### src/rtl/axi_cnt_master.sv
// Free-running counter plus a single-outstanding AXI master that writes a
// snapshot of the count to one slave register, reads it back and compares.
module axi_cnt_master #(
    parameter logic [3:0]  AXI_ID   = 4'h1,
    parameter logic [7:0]  TIMEOUT  = 8'd255,
    parameter logic [31:0] ADDR_MAX = 32'd7
) (
    input  logic        clk,
    input  logic        areset,
    input  logic        en_i,
    input  logic        start_i,
    input  logic [31:0] addr_i,
    output logic        busy_o,
    output logic        done_o,
    output logic        err_o,
    output logic [31:0] cnt_o,
    output logic [3:0]  awid_o,
    output logic [31:0] awaddr_o,
    output logic        awvalid_o,
    input  logic        awready_i,
    output logic [3:0]  wid_o,
    output logic [31:0] wdata_o,
    output logic [3:0]  wstrb_o,
    output logic        wlast_o,
    output logic        wvalid_o,
    input  logic        wready_i,
    input  logic [1:0]  bresp_i,
    input  logic        bvalid_i,
    output logic        bready_o,
    output logic [3:0]  arid_o,
    output logic [31:0] araddr_o,
    output logic        arvalid_o,
    input  logic        arready_i,
    input  logic [31:0] rdata_i,
    input  logic        rvalid_i,
    output logic        rready_o
);

    typedef enum logic [2:0] {IDLE, WRITE, WAIT_B, READ, WAIT_R, DONE} state_t;

    state_t      state, state_nxt;
    logic [31:0] cnt_q, addr_q, data_q;
    logic        aw_done, w_done;
    logic        err_q, err_nxt;
    logic [7:0]  wait_cnt;
    logic        tmo, aw_hs, w_hs;

    // On the timeout cycle every valid/ready is already low, so a late
    // handshake can never race the abort.
    assign tmo       = (wait_cnt == TIMEOUT);
    assign awvalid_o = (state == WRITE)  && !aw_done && !tmo;
    assign wvalid_o  = (state == WRITE)  && !w_done  && !tmo;
    assign bready_o  = (state == WAIT_B) && !tmo;
    assign arvalid_o = (state == READ)   && !tmo;
    assign rready_o  = (state == WAIT_R) && !tmo;
    assign aw_hs     = awvalid_o && awready_i;
    assign w_hs      = wvalid_o  && wready_i;

    assign busy_o   = (state != IDLE);
    assign done_o   = (state == DONE);
    assign err_o    = err_q;
    assign cnt_o    = cnt_q;
    assign awid_o   = AXI_ID;
    assign wid_o    = AXI_ID;
    assign arid_o   = AXI_ID;
    assign awaddr_o = addr_q;
    assign araddr_o = addr_q;
    assign wdata_o  = data_q;
    assign wstrb_o  = 4'hF;
    assign wlast_o  = 1'b1;

    always_ff @(posedge clk) begin
        if (areset) begin
            state <= IDLE;
            err_q <= 1'b0;
        end else begin
            state <= state_nxt;
            err_q <= err_nxt;
        end
    end

    always_comb begin
        state_nxt = state;
        err_nxt   = err_q;
        case (state)
            IDLE: if (start_i) begin
                err_nxt = 1'b0;
                if (addr_i > ADDR_MAX) begin
                    state_nxt = DONE;
                    err_nxt   = 1'b1;
                end else begin
                    state_nxt = WRITE;
                end
            end
            WRITE: if (tmo) begin
                state_nxt = DONE;
                err_nxt   = 1'b1;
            end else if ((aw_done || aw_hs) && (w_done || w_hs)) begin
                state_nxt = WAIT_B;
            end
            WAIT_B: if (tmo) begin
                state_nxt = DONE;
                err_nxt   = 1'b1;
            end else if (bvalid_i) begin
                if (bresp_i != 2'b00) begin
                    state_nxt = DONE;
                    err_nxt   = 1'b1;
                end else begin
                    state_nxt = READ;
                end
            end
            READ: if (tmo) begin
                state_nxt = DONE;
                err_nxt   = 1'b1;
            end else if (arready_i) begin
                state_nxt = WAIT_R;
            end
            WAIT_R: if (tmo) begin
                state_nxt = DONE;
                err_nxt   = 1'b1;
            end else if (rvalid_i) begin
                state_nxt = DONE;
                err_nxt   = (rdata_i != data_q);
            end
            DONE:    state_nxt = IDLE;
            default: state_nxt = IDLE;
        endcase
    end

    always_ff @(posedge clk) begin
        if (areset) begin
            cnt_q    <= '0;
            addr_q   <= '0;
            data_q   <= '0;
            aw_done  <= 1'b0;
            w_done   <= 1'b0;
            wait_cnt <= '0;
        end else begin
            if (en_i)
                cnt_q <= cnt_q + 32'd1;
            // Snapshot is the pre-increment value seen on the start edge.
            if (state == IDLE && start_i) begin
                addr_q <= addr_i;
                data_q <= cnt_q;
            end
            if (state == IDLE) begin
                aw_done <= 1'b0;
                w_done  <= 1'b0;
            end else begin
                if (aw_hs) aw_done <= 1'b1;
                if (w_hs)  w_done  <= 1'b1;
            end
            if (state_nxt != state || state == IDLE || state == DONE)
                wait_cnt <= '0;
            else if (!tmo)
                wait_cnt <= wait_cnt + 8'd1;
        end
    end

endmodule

### config.mk
export PLATFORM = asap7
export DESIGN_NAME = axi_cnt_master
export DESIGN_NICKNAME = d
export VERILOG_FILES = /design/src/rtl/axi_cnt_master.sv
export SDC_FILE = /design/constraint.sdc
export NUM_CORES = 1
export LEC_CHECK = 0
export BUFFER_PORTS_ARGS = -buffer_cell BUFx2_ASAP7_75t_R
export CELL_PAD_IN_SITES_DETAIL_PLACEMENT = 1
export CELL_PAD_IN_SITES_GLOBAL_PLACEMENT = 2
export CORE_UTILIZATION = 34
export CORNER = BC
export CTS_CLUSTER_DIAMETER = 10
export DETAILED_ROUTE_END_ITERATION = 6
export PLACE_DENSITY = 0.89
export SETUP_SLACK_MARGIN = 5.0
export SKIP_LAST_GASP = 1
export SYNTH_ARGS = -nofsm -noshare
export SYNTH_HDL_FRONTEND = slang
export SYNTH_SLANG_ARGS = --single-unit
### constraint.sdc
# times in ps, capacitances in fF
create_clock -name clk -period 500 [get_ports clk]
set_input_delay 25 -clock clk [delete_from_list [all_inputs] [get_ports clk]]
set_output_delay 25 -clock clk [all_outputs]
set_load 5 [all_outputs]
==> impl_metrics.ini, run 1 <==
[finish]
antenna_cells = 0
area_growth_pct = 19.2
drive_gt1_share_pct = 45.3
final_cells = 957
layout.nets = 913
utilization_pct = 41.3
stdcell_area_um2 = 99.1

[global_routing]
grt_pass1_vias = 6131
grt_pass1_wl_um = 3170
grt_max_degree = 76
grt_use_total_pct = 8.08
overflow = 0

[cts]
root_buffer = BUFx4
cts_tree = done
post_cts_resized = 0
cts_hold_buf = 5
cts_setup_buffers = 0
clockBufferDepth = 2
numCtsBuffers = 9
htreeDepth = 3
clk_latency_ps = 52
clk_pin_slew_ps = 27
clock-sinks = 110

[sta]
worst_pin_slew_ps = 213
drv_slew = 0
setup_viol = 0
post-route-period-util_pct = 60.6
skew_ps = 4.70
max-slew-margin-rel_pct = 33.3
rsz0062_at_grt = no
setup_ws_ps = 197
period_needed_ps = 303
finalHoldViolations = 0
fmax_mhz = 3300
finalSetupTns_ps = 0

[routing]
dr.pass1.iters = 4
drt_wl_total_um = 2100
dr.first_iter.drc_count = 124
drc = 0
vias_per_cell = 6.75
routedWlPerCell_um = 2.19
num_vias = 6455
ant_nets = 0

[worst_setup_path]
path_cells = NAND3x1 > BUFx3 > NOR2x1 > OA211x2
critPathTopFamily = simple AND/OR/NAND/NOR gates
cp.required_ps = 549
r2r_slack_ps = 197
cp.buffers_inverters = 1
end_kind = register
path_class = register to register
critical-path-max-stage-delay_ps = 93
reg2reg_depth = 4
critPathLaunchType = register
crit_fanout = 42
r2r_start = state[2]
slowest_stage = NOR2x1
rr_endpoint = araddr_o[4]
cp.arrival_ps = 352

[floorplanning]
ios = 228
rows = 57
dieWidth_um = 17.6
fp.dieH_um = 17.6
die_area_um2 = 311
coreArea_um2 = 240
initial_utilization_pct = 34.6

[synthesis]
yosys_warnings = 1
synth_compound_area_share_pct = 15.7
ys_seq_area_share_pct = 38.6
avgSynthCellArea_um2 = 0.122
syn_inst = 679
synth_fa_ha_area_share_pct = 0
synth_seq_cells = 110
yosys.area_share.simple_pct = 25.2
synth-xor-area-share_pct = 6.96
synth_comb_area_leader = simple AND/OR/NAND/NOR gates
syn_area_um2 = 83.2
synthDistinctLibCells = 36

[placement]
dp_hpwl_um = 1640
io_buffers = 210
gp_congestion = 0.539
dpl.cell_count = 936
post-place-ws_ps = 204
placed_area_um2 = 96.4

[hold_path]
hold_class = input port to register
hp-start = arready_i
hold_path_depth = 4
min_to = state[1]

[run]
max_cap_viol_count = 0

[power_and_ir_drop]
ir_worst_vdd_uv = 2210
leakage_nw = 61.3
powerDensity_nw_per_um2 = 8870

[outcome]
outcome = finished, final reports clean
registers in the layout (all words and copies together), names as in the netlist:
register	count
state	3
err_o	1
w_done	1
aw_done	1
araddr_o	32
wdata_o	32
cnt_o	32
wait_cnt	8
worst reg2reg max path, delay by kind of cell (launching register included):
family / cells / stage delay, ps
buffers and inverters: 1 / 36
DFF: 1 / 70
and+or+nand+nor: 2 / 140
AOI/OAI and AO/OA: 1 / 54
cell type report:
class | count | area (µm²)
Tap cell | 114 | 3.32
Fill cell | 1556 | 141
Timing Repair Buffer | 219 | 16.0
Sequential cell | 110 | 32.1
Inverter | 111 | 4.87
Tie cell | 17 | 0.744
Clock inverter | 6 | 1.15
Multi-Input combinational cell | 370 | 39.8
Clock buffer | 10 | 1.15
logic make-up after synthesis:
group,after synthesis
AND/OR/NAND/NOR,225
buffers and inverters,197
XOR/XNOR,36
AO/OA/AOI/OAI,109
flip-flops,110
other,2
cell usage after synthesis:
| library cell | n | share of area [%] |
|---|---|---|
| AND2x2 | 24 | 2.5 |
| OA211x2 | 69 | 9.7 |
| INVx1 | 111 | 5.8 |
| AND2x4 | 1 | 0.18 |
| AND4x1 | 9 | 1.1 |
| AO31x2 | 2 | 0.56 |
| AND3x2 | 1 | 0.12 |
| XNOR2x1 | 1 | 0.21 |
| OA21x2 | 4 | 0.49 |
| AND5x1 | 2 | 0.28 |
| XOR2x2 | 1 | 0.19 |
| XNOR2x2 | 34 | 6.6 |
| OA31x2 | 1 | 0.26 |
| BUFx6f | 1 | 0.18 |
| AO221x1 | 2 | 0.35 |
| DFFHQNx1 | 110 | 39 |
| OR4x1 | 29 | 3.6 |
| OR3x1 | 60 | 6.3 |
| NOR2x1 | 12 | 1.3 |
| OAI22x1 | 3 | 0.53 |
| TIEHIx1 | 1 | 0.053 |
| AO21x1 | 7 | 0.74 |
| BUFx2 | 82 | 7.2 |
| OR5x1 | 12 | 1.7 |
| AOI211x1 | 1 | 0.21 |
| NOR3x1 | 1 | 0.19 |
| AO222x2 | 1 | 0.21 |
| NAND3x1 | 1 | 0.19 |
| NAND2x1 | 38 | 4.0 |
| AOI21x1 | 3 | 0.42 |
| TIELOx1 | 1 | 0.053 |
| AND3x1 | 27 | 2.8 |
| BUFx3 | 3 | 0.32 |
| NAND2x2 | 1 | 0.18 |
| OR2x2 | 7 | 0.74 |
| OAI21x1 | 16 | 2.2 |
where the power goes:
group	switching (mW)	leakage, nW	total [mW]	internal, mW
registers	0.0230	17.9	0.394	0.371
logic	0.161	41.9	0.283	0.122
clock network	0.132	1.53	0.203	0.0702
per-layer routing:
| layer | track usage, % | routed length, µm | part of all wire, % | vias up |
|---|---|---|---|---|
| M1 | - | - | - | 2540 |
| M2 | 18.7 | 854 | 41 | 3460 |
| M3 | 14.0 | 866 | 41 | 357 |
| M4 | 4.70 | 281 | 13 | 98 |
| M5 | 2.65 | 97 | 4.6 | 0 |
| M6 | 0 | 0 | 0 | 0 |
| M7 | 0 | 0 | 0 | - |
metrics by stage:
step / hold slack [ps] / total power [mW]
floorplan: 19.7 / 0.629
global placement: 38.4 / 0.689
finish: 2.68 / 0.879
CTS: 0.870 / 0.883
global route: 0.0378 / 0.904
detailed placement: 38.5 / 0.690
worst max path at each step:
stage	startpoint	endpoint	slack (ps)	cells after the start
4_1_cts	state[2]	wdata_o[30]	209	4
3_3_place_gp	state[2]	araddr_o[1]	205	4
6_report	state[2]	araddr_o[4]	197	4
5_1_grt	state[2]	wdata_o[29]	182	4
2_1_floorplan	cnt_o[5]	cnt_o[24]	276	6
3_5_place_dp	state[2]	wdata_o[30]	204	4
cell usage in the layout (no fill, tap or decap), types with 7 or more instances in the layout:
cell        n
INVx1     110
XNOR2x2    34
TIEHIx1     8
AND3x1     27
NOR2x1     12
AND4x1      9
AO21x1      7
TIELOx1     9
BUFx4       9
DFFHQNx1  110
OA211x2    69
OR2x2       7
OR4x1      29
AND2x2     24
OAI21x1    16
BUFx2     215
OR5x1      12
OR3x1      60
NAND2x1    38
(Power assumes the default switching activity.)
==> run 2: changes to the inputs <==
Settings changed: CORE_UTILIZATION 34 to 31, PLACE_DENSITY 0.89 to 0.83.
Clock period 500 ps to 290 ps, I/O delays scaled along.
==> run 2 against run 1 <==
Net effect: critical path depth did not move; combinational power grew 78%; largest power group unchanged; global-route usage is 0.29 points lower; sequential share of layout area shrank 0.86 points; largest cell class unchanged; design area increased by 2.7%; worst setup slack got worse by 160 ps; register-to-register slack got worse by 150 ps; sequential cell count did not move; total power rose by 73%.
==> impl_metrics.ini, run 2 (same netlist as run 1, synthesis figures left out) <==
[outcome]
outcome = finished, final reports clean

[sta]
fmax_mhz = 3960
skew_ps = 4.93
period_needed_ps = 253
finalHoldViolations = 0
rsz0062_at_grt = no
setup_ws_ps = 37.4
worst_pin_slew_ps = 151
setup_viol = 0
max-slew-margin-rel_pct = 52.9
whs_ps = 2.58
drv_slew = 0
finalSetupTns_ps = 0
post-route-period-util_pct = 87.1

[global_routing]
grt_use_total_pct = 7.79
grt_pass1_wl_um = 3390
grt_max_degree = 62
overflow = 0
grt_pass1_vias = 6453

[worst_setup_path]
r2r_start = cnt_o[5]
cp.buffers_inverters = 1
cp.required_ps = 276
cp_common_cell = NOR2x1
reg2reg_depth = 5
path_class = register to output port
path_cells = OR4x1 > NOR2x1 > NOR2x1 > BUFx2
r2r_slack_ps = 46
critPathTopFamily = simple AND/OR/NAND/NOR gates
rr_endpoint = cnt_o[24]
crit_fanout = 11
critical-path-max-stage-delay_ps = 55
cp.arrival_ps = 238
critPathLaunchType = register
slowest_stage = DFFHQNx1
end_kind = output port

[routing]
dr.pass1.iters = 4
routedWlPerCell_um = 2.23
drt_wl_total_um = 2230
ant_nets = 0
num_vias = 6761
dr.first_iter.drc_count = 103
drc = 0
vias_per_cell = 6.74

[finish]
final_common_cell = BUFx2
layout.nets = 953
antenna_cells = 0
n_fill_cell = 1682
drive_gt1_share_pct = 47.8
area_growth_pct = 22.4
layout_common_cells = BUFx2 (252), INVx1 (110), DFFHQNx1 (110), OA211x2 (69), OR3x1 (60)
utilization_pct = 38.5
final_cells = 1003
stdcell_area_um2 = 102

[power_and_ir_drop]
powerDensity_nw_per_um2 = 14900
ir_worst_vdd_uv = 4150
leakage_nw = 63.2
p_total_mw = 1.52

[cts]
clk_latency_ps = 53
cts_setup_buffers = 0
root_buffer = BUFx4
clockBufferDepth = 2
clock-sinks = 110
clk_pin_slew_ps = 25
cts_tree = done
htreeDepth = 3
numCtsBuffers = 9
post_cts_resized = 0
cts_hold_buf = 42

[floorplanning]
rows = 60
die_area_um2 = 338
fp.dieH_um = 18.4
ios = 228
dieWidth_um = 18.4
coreArea_um2 = 264
initial_utilization_pct = 31.5

[placement]
gp_congestion = 0.539
dp_hpwl_um = 1690
post-place-ws_ps = 47.2
placed_area_um2 = 96.9
io_buffers = 210
dpl.cell_count = 945

[hold_path]
hp-start = en_i
hold_path_depth = 4
min_to = cnt_o[1]
hold_class = input port to register

[run]
max_cap_viol_count = 0
[run 2: final cells by class]
| class | count | area, µm² | area share (%) |
|---|---|---|---|
| multi-input combinational | 370 | 39.8 | 39.1 |
| clock inverter | 6 | 0.656 | 0.645 |
| tie | 17 | 0.744 | 0.730 |
| tap | 120 | 3.50 | 3.44 |
| timing repair buffer | 259 | 19.0 | 18.7 |
| clock buffer | 10 | 1.15 | 1.13 |
| inverter | 111 | 4.87 | 4.78 |
| sequential | 110 | 32.1 | 31.5 |
[run 2: worst max path at each step]
stage	from	endpoint	slack, ps	depth (start not counted)
after detailed placement	cnt_o[5]	cnt_o[24]	47	5
after global placement	cnt_o[5]	cnt_o[24]	51	5
after floorplan	cnt_o[5]	cnt_o[24]	66	6
after CTS	wait_cnt[0]	arvalid_o	35	4
after global routing	wait_cnt[0]	arvalid_o	28	4
final	wait_cnt[0]	arvalid_o	37	4
[run 2: report_power, final]
part           switching (mW)  internal [mW]
logic                   0.285          0.219
registers              0.0379          0.639
clock network           0.221          0.118
total                   0.544          0.976
[run 2: per-layer routing]
layer | up-vias | track usage [%] | wire (µm) | part of all wire [%]
M1 | 2621 | - | - | -
M2 | 3623 | 19.1 | 987 | 44
M3 | 420 | 13.7 | 934 | 42
M4 | 97 | 3.45 | 233 | 10
M5 | 0 | 2.16 | 77 | 3.4
M6 | 0 | 0 | 0 | 0
M7 | - | 0 | 0 | 0
[run 2: worst min-delay path, stage by stage]
cell and delay, ps:
BUFx2 11, BUFx2 15, AO21x1 15, AND3x1 11
==> run 3: changes to the inputs <==
Settings changed: CORE_UTILIZATION 31 to 34, PLACE_DENSITY 0.83 to 0.89.
Clock period 290 ps to 320 ps, I/O delays scaled along.
==> run 3 against run 2 <==
Net effect: register-to-register slack improved by 31 ps; die area fell by 7.9%; core utilization rose by 4.1 points; sequential power fell by 9.5%; hold slack improved by 1.0 ps; critical endpoint unchanged.
==> impl_metrics.ini, run 3 (same netlist as run 1, synthesis figures left out) <==
[floorplanning]
dieWidth_um = 17.6
coreArea_um2 = 240
fp.dieH_um = 17.6
initial_utilization_pct = 34.6
die_area_um2 = 311
ios = 228
rows = 57

[worst_setup_path]
path_cells = OR4x1 > NOR2x1 > NOR2x1 > BUFx2
crit_start = wait_cnt[0]
critPathLaunchType = register
r2r_slack_ps = 78
cp.buffers_inverters = 1
slowest_stage = DFFHQNx1
critPathTopFamily = simple AND/OR/NAND/NOR gates
end_kind = output port
path_class = register to output port
cp.arrival_ps = 241
cp_common_cell = NOR2x1
cp.required_ps = 304
r2r_start = cnt_o[5]
critical-path-max-stage-delay_ps = 55
crit_fanout = 11

[routing]
num_vias = 6721
dr.first_iter.drc_count = 117
drc = 0
routedWlPerCell_um = 2.25
drt_wl_total_um = 2240
vias_per_cell = 6.75
ant_nets = 0
dr.pass1.iters = 4

[cts]
clockBufferDepth = 2
cts_setup_buffers = 0
cts_tree = done
htreeDepth = 3
root_buffer = BUFx4
clk_latency_ps = 54
clk_pin_slew_ps = 26
cts_hold_buf = 36
clock-sinks = 110
numCtsBuffers = 9
post_cts_resized = 0

[power_and_ir_drop]
leakage_nw = 63.6
powerDensity_nw_per_um2 = 14000
p_total_mw = 1.44
ir_worst_vdd_uv = 3590

[sta]
max-slew-margin-rel_pct = 44.7
drv_slew = 0
setup_ws_ps = 63.3
finalSetupTns_ps = 0
setup_viol = 0
worst_pin_slew_ps = 177
rsz0062_at_grt = no
period_needed_ps = 257
fmax_mhz = 3890
skew_ps = 6.22
finalHoldViolations = 0
post-route-period-util_pct = 80.2

[finish]
layout.nets = 951
drive_gt1_share_pct = 47.7
antenna_cells = 0
layout_common_cells = BUFx2 (250), INVx1 (110), DFFHQNx1 (110), OA211x2 (69), OR3x1 (60)
area_growth_pct = 23.1
final_common_cell = BUFx2

[run]
max_cap_viol_count = 0

[global_routing]
grt_use_total_pct = 8.44
grt_pass1_wl_um = 3340
grt_pass1_vias = 6458
overflow = 0
grt_max_degree = 61

[hold_path]
hp-start = en_i
hold_class = input port to register

[placement]
dp_hpwl_um = 1680
gp_congestion = 0.537
post-place-ws_ps = 78.3
io_buffers = 210

[outcome]
outcome = finished, final reports clean
==> run 3: cell types whose count changed in the layout (fill, tap and decap cells not counted), sizes merged <==
cell	previous run	this run
CKINVDC	0	2
INV	117	113
==> run 3: worst min-delay path, cell delays in order <==
cell and delay [ps]:
BUFx2 11, BUFx2 15, AO21x1 15, AND3x1 11
==> run 3: through the flow <==
stage	utilization [%]	instances	hold slack [ps]	cell area [µm²]
6_report	42.6	995	3.60	102
5_1_grt	42.6	995	1.39	102
4_1_cts	42.5	991	0.193	102
3_5_place_dp	40.3	939	30.8	96.7
3_3_place_gp	40.3	939	30.8	96.7
2_1_floorplan	-	694	10.7	83.8
==> run 3: path summary, 6_finish.rpt <==
path              depth (start not counted)   endpoint
hold / removal                            4   cnt_o[1]
hold reg to reg                           1  cnt_o[12]
setup reg to reg                          5  cnt_o[24]
setup / recovery                          4  arvalid_o
==> run 3: cell type report <==
cell class	instances	area, µm²
Timing Repair Buffer	257	18.8
Multi-Input combinational cell	370	39.8
Inverter	111	4.87
Sequential cell	110	32.1
Clock buffer	12	1.82
Tie cell	17	0.744
Tap cell	114	3.32
Clock inverter	4	0.904
Fill cell	1587	138
==> run 3: layer usage <==
metal / routed length, µm / up-vias / GRT usage, %
M6: 0 / 0 / 0
M4: 257 / 99 / 3.76
M1: - / 2616 / -
M2: 935 / 3630 / 19.7
M3: 951 / 376 / 15.5
M5: 91 / 0 / 2.59
M7: 0 / - / 0
==> run 3: power by group <==
part	internal (mW)	switching [mW]	leakage (nW)
sequential	0.579	0.0335	17.9
clock	0.165	0.199	2.00
combinational	0.198	0.260	43.7
total	0.943	0.493	63.6
